===== src/rtl/enc6b8b_pkg.sv =====
// Shared constants and state type for the 6b->8b transmit encoder.
package enc6b8b_pkg;

  localparam logic [5:0] K_SYNC = 6'b000111;
  localparam logic [5:0] K_IDLE = 6'b010101;
  localparam logic [5:0] K_ALT0 = 6'b111000;
  localparam logic [5:0] K_ALT1 = 6'b101010;

  localparam logic [7:0] SYM_SYNC = 8'b01000111;
  localparam logic [7:0] SYM_IDLE = 8'b01010101;
  localparam logic [7:0] SYM_ALT0 = 8'b01111000;
  localparam logic [7:0] SYM_ALT1 = 8'b01101010;

  // Prefixes that lift a 6-bit word of popcount 2/3/4 to exactly four 1s
  localparam logic [1:0] PFX_POP2 = 2'b11;
  localparam logic [1:0] PFX_POP3 = 2'b10;
  localparam logic [1:0] PFX_POP4 = 2'b00;

  typedef enum logic {ALIGN, RUN} linkState_e;

endpackage


===== src/rtl/encoder6b_to_8b_map.sv =====
// Combinational {isK, data} -> 8-bit balanced code, flagging unsupported K words.
module encoder6b_to_8b_map
  import enc6b8b_pkg::*;
(
  input  logic       isK,
  input  logic [5:0] data,
  output logic [7:0] code,
  output logic       kIllegal
);

  logic [2:0] ones;

  always_comb begin
    code     = SYM_IDLE;
    kIllegal = 1'b0;
    ones     = 3'($countones(data));
    if (isK) begin
      case (data)
        K_SYNC:  code = SYM_SYNC;
        K_IDLE:  code = SYM_IDLE;
        K_ALT0:  code = SYM_ALT0;
        K_ALT1:  code = SYM_ALT1;
        default: kIllegal = 1'b1;
      endcase
    end else begin
      // Explicit entries cover every word whose popcount prefix cannot balance it
      case (data)
        6'b000000: code = 8'b01011001;
        6'b111111: code = 8'b01100110;
        6'b111110: code = 8'b01001110;
        6'b111101: code = 8'b01001101;
        6'b111011: code = 8'b01011010;
        6'b110111: code = 8'b01010110;
        6'b101111: code = 8'b01101100;
        6'b011111: code = 8'b01011100;
        6'b000001: code = 8'b01110001;
        6'b000010: code = 8'b01110010;
        6'b000100: code = 8'b01100101;
        6'b001000: code = 8'b01101001;
        6'b010000: code = 8'b01010011;
        6'b100000: code = 8'b01100011;
        6'b001111: code = 8'b01001011;
        6'b110000: code = 8'b01110100;
        default: begin
          case (ones)
            3'd3:    code = {PFX_POP3, data};
            3'd4:    code = {PFX_POP4, data};
            default: code = {PFX_POP2, data};
          endcase
        end
      endcase
    end
  end

endmodule


===== src/rtl/encoder6b_to_8b_tx.sv =====
// Transmit-side 6b->8b encoder: alignment burst, periodic SYNC, IDLE fill, one symbol per symEn.
module encoder6b_to_8b_tx
  import enc6b8b_pkg::*;
#(
  parameter int unsigned SYNC_LEN    = 32,
  parameter int unsigned SYNC_PERIOD = 1024
) (
  input  logic       clk,
  input  logic       rst_n,
  input  logic       symEn,
  input  logic       realign,
  input  logic [5:0] inData,
  input  logic       inIsK,
  input  logic       inValid,
  output logic       inReady,
  output logic [7:0] encodedData,
  output logic       encodedValid,
  output logic       linkUp,
  output logic       kError
);

  localparam int unsigned AlignW   = $clog2(SYNC_LEN + 1);
  localparam int unsigned PeriodW  = (SYNC_PERIOD > 0) ? $clog2(SYNC_PERIOD + 1) : 1;
  localparam bit          PeriodOn = (SYNC_PERIOD != 0);
  localparam logic [AlignW-1:0]  AlignLast  = AlignW'(SYNC_LEN - 1);
  localparam logic [PeriodW-1:0] PeriodLast = PeriodW'(SYNC_PERIOD - 1);

  linkState_e         stateQ, stateD;
  logic [AlignW-1:0]  alignCntQ, alignCntD;
  logic [PeriodW-1:0] periodCntQ, periodCntD;
  logic [7:0]         dataQ, dataD;
  logic               validQ;
  logic               kErrQ, kErrD;
  logic               syncDue, transfer;
  logic [7:0]         mapCode;
  logic               mapIllegal;

  encoder6b_to_8b_map uMap (
    .isK      (inIsK),
    .data     (inData),
    .code     (mapCode),
    .kIllegal (mapIllegal)
  );

  assign linkUp   = (stateQ == RUN);
  assign syncDue  = linkUp && PeriodOn && (periodCntQ == PeriodLast);
  assign inReady  = symEn & linkUp & ~syncDue & ~realign;
  assign transfer = inReady & inValid;

  always_comb begin
    stateD     = stateQ;
    alignCntD  = alignCntQ;
    periodCntD = periodCntQ;
    dataD      = dataQ;
    kErrD      = kErrQ;
    if (realign) begin
      // Realign overrides everything; the burst count restarts after this cycle
      stateD    = ALIGN;
      alignCntD = '0;
      if (symEn) dataD = SYM_SYNC;
    end else if (symEn) begin
      unique case (stateQ)
        ALIGN: begin
          dataD = SYM_SYNC;
          if (alignCntQ == AlignLast) begin
            stateD     = RUN;
            alignCntD  = '0;
            periodCntD = '0;
          end else begin
            alignCntD = alignCntQ + 1'b1;
          end
        end
        RUN: begin
          if (syncDue) begin
            dataD      = SYM_SYNC;
            periodCntD = '0;
          end else begin
            dataD      = transfer ? mapCode : SYM_IDLE;
            periodCntD = periodCntQ + 1'b1;
            if (transfer && mapIllegal) kErrD = 1'b1;
          end
        end
      endcase
    end
  end

  always_ff @(posedge clk or negedge rst_n) begin
    if (!rst_n) begin
      stateQ     <= ALIGN;
      alignCntQ  <= '0;
      periodCntQ <= '0;
      dataQ      <= SYM_IDLE;
      validQ     <= 1'b0;
      kErrQ      <= 1'b0;
    end else begin
      stateQ     <= stateD;
      alignCntQ  <= alignCntD;
      periodCntQ <= periodCntD;
      dataQ      <= dataD;
      validQ     <= symEn;
      kErrQ      <= kErrD;
    end
  end

  assign encodedData  = dataQ;
  assign encodedValid = validQ;
  assign kError       = kErrQ;

endmodule


===== config.mk =====
export PLATFORM = asap7
export DESIGN_NAME = encoder6b_to_8b_tx
export DESIGN_NICKNAME = d
export VERILOG_FILES = /design/src/rtl/enc6b8b_pkg.sv /design/src/rtl/encoder6b_to_8b_map.sv /design/src/rtl/encoder6b_to_8b_tx.sv
export SDC_FILE = /design/constraint.sdc
export NUM_CORES = 1
export LEC_CHECK = 0
export CORE_ASPECT_RATIO = 1.5
export CORE_MARGIN = 1.5
export CORE_UTILIZATION = 50
export CORNER = BC
export DETAILED_ROUTE_END_ITERATION = 12
export DONT_BUFFER_PORTS = 1
export PLACE_DENSITY = 0.68
export SYNTH_ARGS = -nofsm -noshare
export SYNTH_HDL_FRONTEND = slang
export SYNTH_SLANG_ARGS = --single-unit

===== constraint.sdc =====
# times in ps, capacitances in fF
create_clock -name clk -period 620 [get_ports clk]
set_input_delay 124 -clock clk [delete_from_list [all_inputs] [get_ports clk]]
set_output_delay 124 -clock clk [all_outputs]
set_load 2 [all_outputs]

==> key figures <==
Status
  • Run status: finished, final reports clean

Clock tree
  • CTS tree: built
  • Clk root buf: BUFx2
  • Worst-Skew Late Latency: 38 ps
  • Max clock buf depth: 2
  • Clock slew seen by the registers of the worst setup and hold paths: 35 ps
  • PostCTS Resize Cnt: 0
  • H-Tree Depth: 1
  • Clk sink count: 28
  • CTS Hold Buffers Added: 0
  • Post-CTS setup buffer count: 0
  • Total CTS buffers: 3

Yosys
  • FFs w/ async S/R, synth: 1.000
  • Most common cell in the netlist: INVx1
  • Avg Inst Size Synth: 0.1328 um^2
  • Syn Inst Count: 227
  • Dominant cell type by area after synthesis: DFFASRHQNx1
  • Ys Warns: 1
  • Number of synthesized register bits: 28
  • Largest family of logic cells by synthesized area: simple AND/OR/NAND/NOR gates
  • Post-synthesis sequential area ratio: 0.3522
  • Unique cell type count in the Yosys netlist: 41
  • XOR/XNOR Fraction of Synth Area: 0.05370
  • Most frequent cells after synthesis: INVx1, DFFASRHQNx1, NAND2x1
  • Simple-gate share of the synthesized area: 0.2627
  • Top_reg_cell synth: DFFASRHQNx1
  • Yosys top cell area share: 0.3522
  • Post-synthesis compound-gate area fraction: 0.2245
  • Area contributors post-synth: DFFASRHQNx1, NAND2x1, INVx1, AO21x1, XOR2x2
  • Adder-cell share of the synthesized area: 0.02661
  • Cell Area, Synth: 30.14 um^2

Route
  • Routed length per instance: 1.686 um
  • Drt first-iter violations: 44
  • Via Count: 2,079
  • Residual DRC: 0
  • Post-route ant nets: 0
  • WL final: 531 um
  • Vias per cell: 6.600
  • First-pass iteration count of the detailed router: 2

Critical path
  • CP cell instances: OR5x1, OR4x1, NAND2x1, INVx1
  • WP data required: 496 ps
  • Worst Setup Start Kind: flip-flop
  • Crit-path slowest cell: DFFASRHQNx1
  • Slowest stage delay, CP: 63 ps
  • WP buf/inv: 1
  • CP Class: reg2out
  • CP arrival: 216 ps
  • CP Max Fanout: 6
  • CP delay by family, top: simple AND/OR/NAND/NOR gates
  • CP endpoint kind: output port

Layout
  • Multi-input gate area: 17.10 um^2
  • FF+latch area: 10.61 um^2
  • Ant diodes: 0
  • Final Non-Filler Cells: 315
  • Final core utilization: 0.5616
  • FILL cells: 337
  • Fraction of layout cells with a size suffix above 1: 0.2227
  • Synth-to-Final Area Change: 8.079%
  • Final #Nets: 262

Min path
  • Worst Hold Class: reg2reg

Power
  • Clock power frac: 0.250
  • Static Leak: 16.71 nW
  • Internal Dissipation: 0.07540 mW
  • Worst VDD drop: 0.0009645 V
  • Power per cell area: 3500 nW/um^2
  • Net Switching: 0.03859 mW
  • Overall power: 0.1140 mW
  • Combinational share of power: 0.269
  • Sw Ratio: 0.3385
  • Reg power frac: 0.482

GRT
  • Pin count of the biggest net entering global routing: 29
  • First-pass GRT wire length: 872 um
  • Total gr overflow: 0
  • GRT Resource Usage Total: 0.05569
  • Vias in the first global route: 1,933

Die
  • Core box area: 58.00 um^2
  • Die X: 9.338 um
  • Floorplan row count: 34
  • Die height: 12.51 um
  • I/O pin count: 24
  • Initial Util: 0.5196
  • Total die area: 116.8 um^2

Timing
  • Worst Slack Setup Final: 279.9 ps
  • Clock Skews: 3.755 ps
  • Slew @ Worst Pin: 65.08 ps
  • Setup TNS: 0 ps
  • RSZ-0062 raised after global routing: false
  • Final hold vios: 0
  • Crit path time final: 340.1 ps
  • Fmax: 2941 MHz
  • Period utilisation layout: 0.5485
  • Final setup violation count: 0
  • Slew HR: 0.7966
  • Fin. max-slew vios: 0

Place
  • Placement Setup Slack: 295.6 ps
  • Final Wtd Congestion: 0.5442
  • Hpwl dp: 408.4 um
  • Post-Place Cells: 311
  • IO buf count: 0

Run
  • Max_cap viols: 0
cell type report:
class,count,area share
clock buffer,3,0.006714
sequential,28,0.3259
multi-input combinational,156,0.5251
inverter,31,0.04163
tie,28,0.03760
tap,68,0.06088
clock inverter,1,0.002238
per-layer routing:
| metal | global-route usage | vias up | routed length (um) |
|---|---|---|---|
| M7 | 0 | - | 0 |
| M6 | 0 | 0 | 0 |
| M5 | 0.01491 | 0 | 14 |
| M4 | 0.01492 | 14 | 44 |
| M3 | 0.1332 | 98 | 299 |
| M2 | 0.1042 | 1151 | 173 |
| M1 | - | 816 | - |
through the flow:
| stage | hold WS, ps | area, um^2 |
|---|---|---|
| after global placement | 38.37 | 32.28 |
| after global routing | 39.47 | 32.57 |
| final | 38.34 | 32.57 |
| after floorplan | 37.22 | 31.32 |
| after CTS | 38.53 | 32.57 |
| after detailed placement | 38.80 | 32.28 |
kinds of logic (layout without fill, tap and decap cells):
kind of cell,count (synthesis),count (layout)
xor gates and xnor gates,10,10
buffers and inverters,42,35
other,1,28
adders and majority gates,5,5
DFF,28,28
and+or+nand+nor,83,83
AOI/OAI and AO/OA,58,58
worst paths after layout:
check,start,cells past startpoint,to,slack [ps]
worst max-delay path,periodCntQ[0],4,inReady,280
worst min-delay path,encodedData[6],1,encodedData[6],38
worst max register to register,alignCntQ[2],5,periodCntQ[3],396
worst min register to register,encodedData[6],1,encodedData[6],38
max in group asynchronous,rst_n,0,encodedData[4],534
min in group asynchronous,rst_n,0,periodCntQ[5],62
cell usage in the layout (no fill, tap or decap), types with 3 or more instances in the layout:
cell,netlist,routed
AND2x2,8,8
AND3x1,10,10
AND4x1,8,8
AND5x1,4,4
AO21x1,15,15
AO221x1,3,3
AO32x1,3,3
AOI21x1,5,5
BUFx2,5,3
DFFASRHQNx1,28,28
INVx1,31,31
MAJx2,3,3
NAND2x1,16,16
NOR2x1,4,4
OA211x2,6,6
OA21x2,10,10
OAI21x1,7,7
OR2x2,7,7
OR3x1,12,12
OR4x1,5,5
OR5x1,4,4
TIEHIx1,1,28
XOR2x2,7,7
flip-flops by register name, indices dropped and copies added, names as in the netlist:
name,count
encodedValid,1
encodedData,8
linkUp,1
alignCntQ,6
kError,1
periodCntQ,11
power groups by stage:
| stage | registers, mW | logic (mW) | clock network (mW) |
|---|---|---|---|
| 4_1_cts | 0.0549 | 0.0307 | 0.0287 |
| 6_report | 0.0549 | 0.0306 | 0.0285 |
| 5_1_grt | 0.0551 | 0.0321 | 0.0307 |
| 3_5_place_dp | 0.0565 | 0.0306 | 0 |
| 2_1_floorplan | 0.0561 | 0.0345 | 0 |
| 3_3_place_gp | 0.0564 | 0.0304 | 0 |
worst reg2reg max path: cells and delay by family, from the launching register on:
kind	cells	stage delay, ps
AOI/OAI and AO/OA	1	28
xor gates and xnor gates	1	29
and+or+nand+nor	3	99
DFF	1	57
Note: power is estimated with default switching activity, not from simulation.
